## src/rtl/bist_pipe_buf.sv

```systemverilog
// bist_pipe_buf
// Multi-channel, multi-stage retiming pipeline for BIST memory-access signals.
// It sits between the BIST controller and up to pCH memory wrappers, and adds
// global hold (freeze), flush (kill in-flight accesses) and occupancy reporting.
//
// Optional feature macro: BIST_PIPE_BUF_PARITY_EN
//   When defined, an even-parity bit per channel is computed at S0 and carried
//   with the pattern. buf_par_err is a sticky per-channel mismatch flag at the
//   output stage. When undefined, buf_par_err is tied to 0. The port list is
//   the same in both builds.
//
// Ports:
//   bist_clk, bist_rst_n     clock, async active-low reset
//   bist_hold                freeze all stages (inputs dropped)
//   bist_flush               clear cs/we of every stage at the next edge
//   bist_cs/we/addr/pat      controller access (pattern packed per channel)
//   buf_cs/we/addr/pat       access delayed by pDEPTH cycles
//   buf_busy                 any stage holds a cs bit
//   buf_inflight             number of stages holding a cs bit
//   buf_par_err              sticky per-channel parity error
module bist_pipe_buf #(
    parameter int pDATA_WIDTH = 2,
    parameter int pADDR_WIDTH = 8,
    parameter int pCH         = 1,
    parameter int pDEPTH      = 2,
    parameter int pCNT_WIDTH  = 5
) (
    input  logic                       bist_clk,
    input  logic                       bist_rst_n,
    input  logic                       bist_hold,
    input  logic                       bist_flush,
    input  logic [pCH-1:0]             bist_cs,
    input  logic [pCH-1:0]             bist_we,
    input  logic [pADDR_WIDTH-1:0]     bist_addr,
    input  logic [pCH*pDATA_WIDTH-1:0] bist_pat,
    output logic [pCH-1:0]             buf_cs,
    output logic [pCH-1:0]             buf_we,
    output logic [pADDR_WIDTH-1:0]     buf_addr,
    output logic [pCH*pDATA_WIDTH-1:0] buf_pat,
    output logic                       buf_busy,
    output logic [pCNT_WIDTH-1:0]      buf_inflight,
    output logic [pCH-1:0]             buf_par_err
);

    localparam int PW = pCH * pDATA_WIDTH;

    // Stage registers; index pDEPTH-1 is the output stage.
    logic [pDEPTH-1:0][pCH-1:0]         cs_q,   cs_d,   cs_src;
    logic [pDEPTH-1:0][pCH-1:0]         we_q,   we_d,   we_src;
    logic [pDEPTH-1:0][pADDR_WIDTH-1:0] addr_q, addr_d, addr_src;
    logic [pDEPTH-1:0][PW-1:0]          pat_q,  pat_d,  pat_src;

    // What each stage would capture on a normal shift: S0 takes the inputs,
    // stage i takes stage i-1.
    generate
        if (pDEPTH > 1) begin : g_shift
            assign cs_src   = {cs_q[pDEPTH-2:0],   bist_cs};
            assign we_src   = {we_q[pDEPTH-2:0],   bist_we};
            assign addr_src = {addr_q[pDEPTH-2:0], bist_addr};
            assign pat_src  = {pat_q[pDEPTH-2:0],  bist_pat};
        end else begin : g_single
            assign cs_src   = bist_cs;
            assign we_src   = bist_we;
            assign addr_src = bist_addr;
            assign pat_src  = bist_pat;
        end
    endgenerate

    always_comb begin
        cs_d   = cs_q;
        we_d   = we_q;
        addr_d = addr_q;
        pat_d  = pat_q;
        if (!bist_hold) begin
            cs_d   = cs_src;
            we_d   = we_src;
            addr_d = addr_src;
            pat_d  = pat_src;
        end
        // Flush overrides hold for the control bits only; addr/pat keep
        // following hold so the datapath is not disturbed.
        if (bist_flush) begin
            cs_d = '0;
            we_d = '0;
        end
    end

    always_ff @(posedge bist_clk or negedge bist_rst_n) begin
        if (!bist_rst_n) begin
            cs_q   <= '0;
            we_q   <= '0;
            addr_q <= '0;
            pat_q  <= '0;
        end else begin
            cs_q   <= cs_d;
            we_q   <= we_d;
            addr_q <= addr_d;
            pat_q  <= pat_d;
        end
    end

    assign buf_cs   = cs_q[pDEPTH-1];
    assign buf_we   = we_q[pDEPTH-1];
    assign buf_addr = addr_q[pDEPTH-1];
    assign buf_pat  = pat_q[pDEPTH-1];
    assign buf_busy = |cs_q;

    // Occupancy counts stages, not channels; we without cs does not count.
    always_comb begin
        buf_inflight = '0;
        for (int i = 0; i < pDEPTH; i++) begin
            if (|cs_q[i]) buf_inflight = buf_inflight + pCNT_WIDTH'(1);
        end
    end

`ifdef BIST_PIPE_BUF_PARITY_EN
    logic [pDEPTH-1:0][pCH-1:0] par_q, par_d, par_src;
    logic [pCH-1:0]             in_par, out_par, err_q, err_d;

    always_comb begin
        in_par  = '0;
        out_par = '0;
        for (int k = 0; k < pCH; k++) begin
            in_par[k]  = ^bist_pat[k*pDATA_WIDTH +: pDATA_WIDTH];
            out_par[k] = ^buf_pat[k*pDATA_WIDTH +: pDATA_WIDTH];
        end
    end

    generate
        if (pDEPTH > 1) begin : g_par_shift
            assign par_src = {par_q[pDEPTH-2:0], in_par};
        end else begin : g_par_single
            assign par_src = in_par;
        end
    endgenerate

    always_comb begin
        par_d = bist_hold ? par_q : par_src;
        // Only accesses actually presented (cs set) can raise an error.
        err_d = err_q | (buf_cs & (out_par ^ par_q[pDEPTH-1]));
        if (bist_flush) err_d = '0;
    end

    always_ff @(posedge bist_clk or negedge bist_rst_n) begin
        if (!bist_rst_n) begin
            par_q <= '0;
            err_q <= '0;
        end else begin
            par_q <= par_d;
            err_q <= err_d;
        end
    end

    assign buf_par_err = err_q;
`else
    assign buf_par_err = '0;
`endif

endmodule

```

## config.mk

```make
export PLATFORM = ihp-sg13g2
export DESIGN_NAME = bist_pipe_buf
export DESIGN_NICKNAME = d
export VERILOG_FILES = /design/src/rtl/bist_pipe_buf.sv
export SDC_FILE = /design/constraint.sdc
export NUM_CORES = 1
export LEC_CHECK = 0
export BUFFER_PORTS_ARGS = -buffer_cell sg13g2_buf_2
export CAP_MARGIN = 30
export CORE_AREA = 20 20 83 86
export CTS_BUF_LIST = sg13g2_buf_8 sg13g2_buf_16
export DETAILED_ROUTE_END_ITERATION = 7
export DIE_AREA = 0 0 103 106
export HOLD_SLACK_MARGIN = 0.02
export PLACE_DENSITY = 0.86
export SLEW_MARGIN = 20
export SYNTH_ARGS = -nofsm -noshare
export SYNTH_HDL_FRONTEND = slang
export SYNTH_SLANG_ARGS = --single-unit
```

## constraint.sdc

```tcl
create_clock -name bist_clk -period 0.89 [get_ports bist_clk]
set_clock_uncertainty 0.15 [all_clocks]
set_input_delay 0.1335 -clock bist_clk [delete_from_list [all_inputs] [get_ports bist_clk]]
set_output_delay 0.1335 -clock bist_clk [all_outputs]
set_load 0.02 [all_outputs]
```

== After elaboration in Yosys (flattened, before gate mapping) ==
Index checks and enable logic that the tools add are counted.

* Reduce and logical (&&, ||, !) cells: 1
* Muxes and demuxes: 6
* $add $sub $neg: 1
* Equality and inequality tests: 1

{| class="wikitable"
|+ Operator list
! kind !! number
|-
| 2-bit 2-to-1 mux || 4
|-
| 5-bit by 1-bit adder with 5-bit output (second input constant) || 1
|-
| 5-bit 2-to-1 mux || 1
|-
| 2-bit by 1-bit inequality test with 1-bit output (second input constant) || 1
|-
| 2-bit OR reduction || 1
|-
| 1-bit 2-to-1 mux || 1
|}

* Bits in registers: 24
* Output and inout bits: 19
* Word-level logic and storage cells: 17
* Input port bits: 16

== Logic depth before layout (Yosys ltp) ==
Gate-level depths: netlist of the first run.

* Depth in word-level cells: 3
* Gate-level depth with buffers: 4
* Gate-level depth less buffers: 2

== Worst setup path before layout of the first run ==
Ideal clock, no wire load.

* Kind: flip-flop to output port
* Start: register cs_q (netlist bit buf_cs)
* End: output port buf_inflight[0]
* Cell stages (with the launch flop): 2
* Data arrival time: 469 ps
* Buffers on the path: 0
* Setup slack: 137 ps
* Cells stage by stage: dfrbpq_1 -> xor2_1

* Word-level cells in the longest chain between the ends: 1

{| class="wikitable"
|+ Ends and longest elaborated chain
! element !! RTL line !! text
|-
| start, declared || 48 || <nowiki>logic [pDEPTH-1:0][pCH-1:0] cs_q, cs_d, cs_src;</nowiki>
|-
| start signal, assigned || 95 || <nowiki>cs_q <= cs_d;</nowiki>
|-
| 5-bit 2-to-1 mux || 112 || <nowiki>if (|cs_q[i]) buf_inflight = buf_inflight + pCNT_WIDTH'(1);</nowiki>
|-
| end, declared || 41 || <nowiki>output logic [pCNT_WIDTH-1:0] buf_inflight,</nowiki>
|}

Every way passes these cells.

== Worst setup path after layout of the first run ==
* Start: register cs_q[0] (netlist bit)
* End: output port buf_inflight[0]

* Word-level cells in the longest chain between the ends: 3

{| class="wikitable"
|+ Ends and longest elaborated chain
! element !! RTL line
|-
| 1-bit 2-to-1 mux (*) || 112
|-
| 5-bit by 1-bit adder with 5-bit output || 112
|-
| 5-bit 2-to-1 mux (*) || 112
|}

Every way passes the cells marked *; elsewhere a longest branch is shown, timed or not.

==> results of run 1 <==
==> sequential cells by signal, indices dropped and copies added, names as in the netlist <==
signal / cells
buf_pat: 2
cs_q: 1
we_q: 1
addr_q: 8
buf_we: 1
pat_q: 2
buf_cs: 1
buf_addr: 8
==> cells by family after synthesis <==
logic type	Yosys count
flip-flops	24
AO/OA/AOI/OAI	4
other	1
multiplexers	20
buffers and inverters	17
AND/OR/NAND/NOR	10
XOR/XNOR	1
==> power groups by stage <==
stage | sequential (µW) | clock (µW) | combinational [µW]
2_1_floorplan | 1620 | 0 | 203
3_3_place_gp | 1630 | 0 | 257
3_5_place_dp | 1630 | 0 | 262
4_1_cts | 1620 | 672 | 267
5_1_grt | 1630 | 706 | 284
6_report | 1620 | 656 | 265
==> worst max path at each step <==
stage,to,depth (start not counted)
5_1_grt,buf_inflight[0],2
2_1_floorplan,buf_inflight[0],1
3_3_place_gp,buf_addr[3]$_DFFE_PN0N_,3
3_5_place_dp,buf_addr[4]$_DFFE_PN0N_,3
6_report,buf_inflight[0],2
4_1_cts,buf_inflight[0],2
==> cell type report <==
cell class,instances,area (µm²)
clock buffer,5,117.9
fill,192,1562
multi-input combinational,35,504.4
sequential,24,1179
tie,4,29.03
timing repair buffer,41,381.0
==> cells in the mapped netlist, drive strengths merged <==
| cell type | number |
|---|---|
| a21oi | 4 |
| xor2 | 1 |
| dfrbpq | 24 |
| nand2 | 4 |
| tielo | 1 |
| mux2 | 20 |
| nand2b | 4 |
| buf | 17 |
| and2 | 1 |
| or2 | 1 |
==> stage by stage <==
stage / hold slack, ps / total power, µW
floorplan: 36.22 / 1819
global placement: 122.9 / 1884
detailed placement: 126.5 / 1894
CTS: 24.55 / 2560
global route: 31.52 / 2622
finish: 30.35 / 2541
==> cells in the final DEF, fill, tap and decap left out, drive strengths merged <==
cell	count
nand2b	4
dfrbpq	24
and2	1
dlygate4sd3	1
nand2	4
a21oi	4
tielo	4
xor2	1
mux2	20
or2	1
buf	45
==> per-layer routing <==
layer / global-route usage [%] / share of wire [%] / wire, µm / vias to the layer above
Metal5: 0 / 0 / 0 / -
Metal4: 0 / 0.17 / 5 / 0
Metal3: 7.571 / 52 / 1546 / 2
Metal2: 9.241 / 48 / 1414 / 272
Metal1: - / - / - / 326
==> tightest hold or removal path: cells and delay by family <==
kind	cells	cell delay, ps
buffers and inverters	1	60
AND/OR/NAND/NOR	1	40
AO/OA/AOI/OAI	1	60
==> repair_timing <==
item                       in CTS  in global routing
hold endpoints to repair        4                  0
gates resized for setup         0                  2
hold buffers                    1                  0
setup buffers                   0                  2
setup endpoints to repair       0                  2
==> flow_summary_export.csv, run 1 <==
group,metric,value,unit
setup_path,critPathTopFamily,"flip-flops",
power_and_ir_drop,p_int,2136,µW
floorplanning,io_pins,35,
clock_network,clock_tree.root_cell,"buf_8",
synthesis,yosysTopAreaCellShare,61.07,%
route,first_pass_iters,2,
global_routing,grt_overflow_total,0,
hold_path,min_path_type,"primary input to flip-flop",
floorplanning,die_y,106,µm
floorplanning,n_tap_cell,0,
route,ant_nets,0,
synthesis,synth-compound-area-share,1.885,%
clock_network,cts_made_buffers,5,
synthesis,yosys.area_share.simple,4.336,%
setup_path,startpoint_type,"flip-flop",
setup_path,reg2reg_to,"buf_cs$_DFFE_PN0P_",
floorplanning,num_rows,16,
setup_path,crit_slowest_cell,"dfrbpq_2",
placement,gp_congestion,0.5548,
synthesis,yosysSeqAreaShare,61.07,%
layout,final_cells,109,
route,first_iter_violations,8,
timing,hold_viol,0,
synthesis,postSynthCellCount,77,
synthesis,syn_area_per_cell,25.00,µm²
timing,final-setup-viol-count,0,
synthesis,syn-cell-area,0.001925,mm²
timing,fin_crit,844.7,ps
setup_path,critPathRequiredTime,610,ps
synthesis,synth_top_area_cell,"dfrbpq_1",
placement,pre_cts_ws,73.26,ps
clock_network,clkSlewWorstSetupHoldPaths,30,ps
floorplanning,die-area,0.01092,mm²
power_and_ir_drop,seqPwrFrac,63.8,%
setup_path,arrival,560,ps
route,drc_errors,0,
setup_path,cp_cell_sequence,"xor2_1 -> buf_2",
synthesis,yosysUniqueCellTypes,12,
setup_path,reg2reg_depth,3,
timing,fin_crit_sh,94.91,%
layout,drive_above_1_share,42.20,%
synthesis,ys_ff_latch,24,
route,wl,2966,µm
setup_path,cp-startpoint,"cs_q[0]$_DFFE_PN0P_",
power_and_ir_drop,p_sw_share,15.92,%
hold_path,hold_end,"cs_q[0]$_DFFE_PN0P_",
synthesis,synthXorXnorAreaFrac,0.7540,%
clock_network,cts.sinks,24,
timing,drv_fanout,0,
power_and_ir_drop,power.switching,404.3,µW
route,via_per_inst,5.505,
layout,final_core_util,58.61,%
global_routing,antenna_found_initial,0,
setup_path,path_max_fanout,5,
run_status,status,"completed",
setup_path,critical_path.max_stage_delay,200,ps
timing,clock.fmax,1184,MHz
global_routing,grt_pass1_wl,4622,µm
layout,final_area,0.002212,mm²
setup_path,r2r_slack,200,ps
global_routing,grt_max_degree,9,
power_and_ir_drop,p_per_area,1149,mW/mm²
setup_path,path_buf_inv,1,
clock_network,clock_latency,140,ps
timing,tns,0,ps
synthesis,synth_comb_area_leader,"multiplexers",
setup_path,r2r_start,"buf_cs$_DFFE_PN0P_",
placement,hpwl,2425,µm
floorplanning,start_util,51.01,%
floorplanning,coreArea,0.003774,mm²
timing,worstMarginPinSlew,117.1,ps
global_routing,grt_use_total,4.152,%
power_and_ir_drop,power_leakage,0.1131,µW
placement,io_buffers,30,
synthesis,yosys_warnings,1,
clock_network,clockBufferDepth,2,
placement,dp.cells,101,
timing,slew_headroom,95.33,%
synthesis,synth_area_leaders,"dfrbpq_1, mux2_1, buf_16",
placement,place_area,0.002059,mm²
layout,num-nets-final,127,
floorplanning,fp.dieW,103,µm
job,maxCapViolCount,0,
hold_path,whs_path_depth,3,
layout,syn_to_final_growth,14.89,%
setup_path,worstSetupPathType,"flip-flop to primary output",
hold_path,min_from,"bist_cs",
power_and_ir_drop,p_comb_share,10.4,%
route,routedWlPerCell,27.21,µm
clock_network,cts_tree,"done",
timing,worst_slack,45.27,ps
power_and_ir_drop,clkPwrFrac,25.8,%
synthesis,synthMuxAreaShare,19.23,%
setup_path,critPathCaptureType,"primary output",
timing,rsz0062_at_grt,"false",
power_and_ir_drop,vdd_drop_max,0.005943,V
layout,antenna_cells,0,
clock_network,htreeDepth,2,
timing,drv_slew,0,
route,vias,600,
global_routing,grt_pass1_vias,688,
Note: power is estimated with default switching activity, not from simulation.
==> run 2, diff against run 1 <==
- ABC_AREA: default -> 1
- CAP_MARGIN: 30 -> default
- CORE_AREA: 20 20 83 86 -> default
- CORE_MARGIN: default -> 20
- CORE_UTILIZATION: default -> 51
- DIE_AREA: 0 0 103 106 -> default
- PLACE_DENSITY: 0.86 -> 0.88
- TNS_END_PERCENT: default -> 1
==> run 2 against run 1 <==
Effect of this change:
- clock power increased by 1%
- design area grew 8.4%
- final cell count rose by 38%
==> flow_summary_export.csv, run 2 <==
group,metric,value,unit
run_status,status,"completed",
floorplanning,start_util,56.62,%
timing,fin_crit_sh,97.63,%
setup_path,crit_slowest_cell,"dfrbpq_2",
route,ant_nets,0,
clock_network,clock_latency,140,ps
timing,fin_crit,868.9,ps
job,maxCapViolCount,0,
power_and_ir_drop,p_sw_share,17.02,%
power_and_ir_drop,vdd_drop_max,0.006745,V
floorplanning,coreArea,0.003538,mm²
layout,mostFrequentLayoutCells,"buf_2, dfrbpq_1, nand2_1, inv_1",
floorplanning,num_rows,15,
synthesis,synth-main-ff-cell,"dfrbpq_1",
clock_network,clkSlewWorstSetupHoldPaths,30,ps
global_routing,grt_pass1_vias,820,
placement,io_buffers,30,
synthesis,ys_ff_latch,24,
setup_path,startpoint_type,"flip-flop",
synthesis,yosysUniqueCellTypes,15,
synthesis,yosysSeqAreaShare,58.70,%
power_and_ir_drop,p_comb_share,10.5,%
clock_network,cts_tree,"done",
hold_path,whs_path_depth,3,
floorplanning,die_y,102.7,µm
setup_path,path_max_fanout,4,
clock_network,clock_tree.root_cell,"buf_8",
timing,worst_slack,21.06,ps
layout,antenna_cells,0,
layout,final_core_util,67.74,%
timing,clock.fmax,1151,MHz
route,vias,842,
power_and_ir_drop,clkPwrFrac,26.5,%
global_routing,grt_pass1_wl,5659,µm
setup_path,arrival,590,ps
timing,worstMarginPinSlew,140.9,ps
setup_path,r2r_slack,170,ps
power_and_ir_drop,power.switching,425.1,µW
timing,drv_slew,0,
layout,syn_to_final_growth,19.66,%
layout,num-nets-final,168,
synthesis,syn_area_per_cell,17.88,µm²
floorplanning,fp.dieW,102.7,µm
setup_path,reg2reg_depth,3,
layout,drive_above_1_share,30.67,%
power_and_ir_drop,p_int,2072,µW
setup_path,worstSetupPathType,"flip-flop to primary output",
clock_network,cts_made_buffers,5,
setup_path,cp_cell_sequence,"nand2_1 -> inv_1 -> buf_2",
global_routing,grt_use_total,5.134,%
global_routing,antenna_found_initial,0,
timing,slew_headroom,94.38,%
synthesis,synth_top_area_cell,"dfrbpq_1",
setup_path,critPathCaptureType,"primary output",
timing,drv_fanout,0,
synthesis,yosys_warnings,1,
synthesis,synth_common_cells,"dfrbpq_1, nand2_1, buf_1, inv_1",
floorplanning,n_tap_cell,0,
global_routing,grt_max_degree,9,
synthesis,postSynthCellCount,112,
clock_network,htreeDepth,2,
power_and_ir_drop,p_per_area,1042,mW/mm²
route,first_pass_iters,4,
timing,whs,33.69,ps
floorplanning,io_pins,35,
setup_path,critical_path.max_stage_delay,200,ps
hold_path,min_path_type,"primary input to flip-flop",
route,via_per_inst,5.613,
route,routedWlPerCell,25.37,µm
route,wl,3805,µm
clock_network,cts.sinks,24,
placement,pre_cts_ws,55.24,ps
synthesis,yosysTopAreaCellShare,58.70,%
route,first_iter_violations,54,
clock_network,clockBufferDepth,2,
setup_path,critPathTopFamily,"flip-flops",
setup_path,path_buf_inv,2,
synthesis,syn-cell-area,0.002003,mm²
power_and_ir_drop,seqPwrFrac,63.0,%
route,drc_errors,0,
layout,final_common_cell,"buf_2",
timing,final-setup-viol-count,0,
placement,gp_congestion,0.4925,
global_routing,grt_overflow_total,0,
synthesis,synth_area_leaders,"dfrbpq_1, buf_16, nand2_1",
synthesis,yosysMostFrequentCell,"dfrbpq_1",
power_and_ir_drop,power_leakage,0.09191,µW
layout,fillers,164,
placement,hpwl,2968,µm
floorplanning,die-area,0.01054,mm²
setup_path,path_depth,3,
setup_path,critPathRequiredTime,610,ps
timing,hold_viol,0,
## run 2: changes by cell type after synthesis, moves of 6 or more
| cell | before | now |
|---|---|---|
| mux2_1 | 16 | 0 |
| nand2_1 | 4 | 15 |
| nand3_1 | 0 | 8 |
| nor2_1 | 0 | 9 |
| a21oi_1 | 4 | 10 |
| o21ai_1 | 0 | 10 |
| inv_1 | 0 | 12 |
## run 2: power by group through the flow
stage / registers, µW / logic [µW] / clock network, µW
6_report: 1570 / 262 / 663
5_1_grt: 1580 / 286 / 708
4_1_cts: 1570 / 251 / 674
3_5_place_dp: 1580 / 236 / 0
3_3_place_gp: 1580 / 223 / 0
2_1_floorplan: 1570 / 169 / 0
## run 2: worst paths after layout
| check | start | end |
|---|---|---|
| max | buf_cs$_DFFE_PN0P_ | buf_inflight[1] |
| min | bist_addr[3] | addr_q[3]$_DFFE_PN0N_ |
| max reg2reg | cs_q[0]$_DFFE_PN0P_ | cs_q[0]$_DFFE_PN0P_ |
| min reg2reg | buf_addr[5]$_DFFE_PN0N_ | buf_addr[5]$_DFFE_PN0N_ |
| max in group asynchronous | bist_rst_n | addr_q[4]$_DFFE_PN0N_ |
| min in group asynchronous | bist_rst_n | addr_q[5]$_DFFE_PN0N_ |
## run 2: worst reg2reg max path, delay by kind of cell (launching register included)
| kind | cells | stage delay, ps |
|---|---|---|
| AND/OR/NAND/NOR | 2 | 150 |
| flip-flops | 1 | 210 |
| buffers and inverters | 1 | 100 |
## run 2: cell type report
| type | instances | area, µm² | share of cell area [%] |
|---|---|---|---|
| sequential | 24 | 1179 | 49.21 |
| tie | 4 | 29.03 | 1.211 |
| multi-input combinational | 55 | 462.7 | 19.30 |
| clock buffer | 5 | 117.9 | 4.921 |
| timing repair buffer | 49 | 535.2 | 22.33 |
| inverter | 13 | 72.58 | 3.028 |
## run 2: cell families (layout without fill, tap and decap cells)
kind of cell | Yosys count | in the layout | share of synthesized area, %
flip-flops | 24 | 24 | 58.70
AND/OR/NAND/NOR | 34 | 34 | 13.32
other | 1 | 4 | 0.3623
XOR/XNOR | 1 | 1 | 0.7246
AO/OA/AOI/OAI | 20 | 20 | 9.058
buffers and inverters | 32 | 67 | 17.84
## run 2: routing by layer
metal / up-vias / GRT usage, % / wire, µm
Metal3: 20 / 5.720 / 1276
Metal1: 428 / - / -
Metal2: 394 / 16.28 / 2422
Metal4: 0 / 0 / 106
Metal5: - / 0 / 0
## run 2: per-stage QoR
step,cell area [µm²],setup TNS [ps],cells,power [µW]
after CTS,2351,0,147,2498
final,2397,0,150,2497
after global routing,2397,-19.33,150,2572
after global placement,2148,0,137,1799
after floorplan,2025,0,115,1741
after detailed placement,2148,0,137,1817
## run 2: timing repair
item / CTS / global route
hold buffers: 5 / 1
gates resized for setup: 2 / 2
setup endpoints to repair: 2 / 2
endpoints found under the hold margin: 5 / 1
setup buffers: 0 / 2
pin swaps: 0 / 1
==> run 3, diff against run 2 <==
- clock period: 0.89 -> 0.8 ns (I/O delays scaled with it)
==> run 3 against run 2 <==
Effect of this change:
- the run now ends with negative setup slack unresolved
- via count down 0.59%
- count of clock-buffer cells in the layout unchanged
- final cell count up 3.3%
- wire length down 2.2%
- clock power up 12%
- sequential share of layout area down 1.9 points
- sequential power up 11%
- worst hold slack better by 6.0 ps
- highest routed layer unchanged
- global-route usage about the same
==> flow_summary_export.csv, run 3 (same netlist as run 2, synthesis figures left out) <==
group,metric,value,unit
run_status,status,"complete, but fails checks",
run_status,violations,"negative setup slack",
setup_path,cp_cell_sequence,"xor2_1 -> buf_2",
setup_path,critPathCaptureType,"primary output",
floorplanning,fp.dieW,102.7,µm
job,maxCapViolCount,0,
route,first_iter_violations,86,
floorplanning,die_y,102.7,µm
timing,worst_slack,-41.13,ps
global_routing,grt_max_degree,9,
layout,mostFrequentLayoutCells,"buf_2, dfrbpq_1, nand2_1, inv_1",
layout,syn_to_final_growth,24.46,%
setup_path,path_max_fanout,4,
power_and_ir_drop,p_per_area,1120,mW/mm²
clock_network,clock_tree.root_cell,"buf_8",
global_routing,grt-busiest-layer,"Metal2",
global_routing,grt_use_total,5.095,%
hold_path,min_path_type,"primary input to flip-flop",
clock_network,cts_tree,"done",
timing,rsz0062_at_grt,"true",
layout,antenna_cells,0,
power_and_ir_drop,vdd_drop_max,0.009641,V
global_routing,use_metal3,6.231,%
timing,fin_crit_sh,105.1,%
placement,gp_congestion,0.4922,
floorplanning,die-area,0.01054,mm²
setup_path,arrival,570,ps
global_routing,grtUsagemetal2,15.18,%
layout,num-nets-final,173,
timing,drv_slew,0,
clock_network,htreeDepth,2,
placement,io_buffers,30,
floorplanning,start_util,56.62,%
layout,drive_above_1_share,31.61,%
timing,whs,39.68,ps
clock_network,clkSlewWorstSetupHoldPaths,30,ps
route,wl,3723,µm
layout,final_common_cell,"buf_2",
timing,fin_crit,841.1,ps
floorplanning,num_rows,15,
route,routedWlPerCell,24.02,µm
timing,clock.fmax,1189,MHz
clock_network,cts.sinks,24,
route,ant_nets,0,
route,via_per_inst,5.400,
global_routing,antenna_found_initial,0,
clock_network,clockBufferDepth,2,
setup_path,worstSetupPathType,"flip-flop to primary output",
route,drc_errors,0,
global_routing,grt_pass1_vias,867,
clock_network,cts_made_buffers,5,
route,first_pass_iters,4,
timing,worstMarginPinSlew,122.8,ps
clock_network,clock_latency,140,ps
setup_path,crit_slowest_cell,"dfrbpq_2",
setup_path,startpoint_type,"flip-flop",
floorplanning,coreArea,0.003538,mm²
setup_path,critPathRequiredTime,530,ps
floorplanning,io_pins,35,
route,vias,837,
setup_path,critical_path.max_stage_delay,200,ps
global_routing,use_metal4,0.2286,%
global_routing,grt_pass1_wl,5745,µm
timing,final-setup-viol-count,3,
timing,hold_viol,0,
timing,slew_headroom,95.10,%
placement,hpwl,2571,µm
power_and_ir_drop,power_leakage,0.08773,µW
floorplanning,n_tap_cell,0,
global_routing,grt_overflow_total,0,
timing,drv_fanout,0,
timing,tns,-67.56,ps
run 3: cell count changes in the layout (fill, tap and decap cells not counted):
cell,change
buf_4,+1
nor2_1,-3
buf_2,-1
nor2_2,+3
dlygate4sd2_1,+1
dlygate4sd3_1,+4
run 3: where the power goes:
| group | switching, µW | internal, µW |
|---|---|---|
| sequential | 29.2 | 1720 |
| clock | 279 | 461 |
| combinational | 166 | 140 |
| total | 474 | 2320 |
run 3: through the flow:
step / std cells / power [µW] / util, % / worst slack (ps) / area, µm²
2_1_floorplan: 115 / 1937 / - / 58.53 / 2025
3_5_place_dp: 137 / 2020 / 61.28 / -21.64 / 2168
5_1_grt: 155 / 2873 / 70.46 / -89.30 / 2493
4_1_cts: 155 / 2795 / 70.21 / -46.77 / 2484
3_3_place_gp: 137 / 2007 / 61.28 / 12.04 / 2168
6_report: 155 / 2792 / 70.46 / -41.13 / 2493
run 3: layer usage:
| layer | share of wire [%] | wire length (µm) |
|---|---|---|
| Metal5 | 0 | 0 |
| Metal4 | 2.3 | 85 |
| Metal3 | 36 | 1323 |
| Metal2 | 62 | 2314 |
run 3: final timing paths:
| path | from | endpoint | slack, ps | cells after the start |
|---|---|---|---|---|
| setup / recovery | buf_cs$_DFFE_PN0P_ | buf_inflight[0] | -40 | 2 |
| hold / removal | bist_addr[6] | addr_q[6]$_DFFE_PN0N_ | 40 | 3 |
| setup reg to reg | cs_q[0]$_DFFE_PN0P_ | buf_cs$_DFFE_PN0P_ | 110 | 3 |
| hold reg to reg | buf_pat[0]$_DFFE_PN0N_ | buf_pat[0]$_DFFE_PN0N_ | 140 | 2 |
| max in group asynchronous | bist_rst_n | buf_we$_DFFE_PN0P_ | 220 | 2 |
| min in group asynchronous | bist_rst_n | buf_pat[0]$_DFFE_PN0N_ | 70 | 1 |
run 3: area by class of cell:
type	instances	area [µm²]
clock buffers	5	117.9
fillers	157	1045
inverters	13	72.58
multi-input cells	55	473.6
flip-flops and latches	24	1179
tie cells	4	29.03
repair buffers	54	620.5
run 3: repair_timing:
action | 4_1_cts | 5_1_grt
resized for setup | 2 | 4
hold buffers | 11 | 0
endpoints found under the hold margin | 11 | 0
pin swaps | 1 | 1
setup endpoints to repair | 3 | 9
setup buffers | 2 | 0
run 3: worst max-delay path: cells and delay by family (launching register included):
family	cells	cell delay [ps]
buffers and inverters	1	120
DFF	1	200
xor gates and xnor gates	1	110
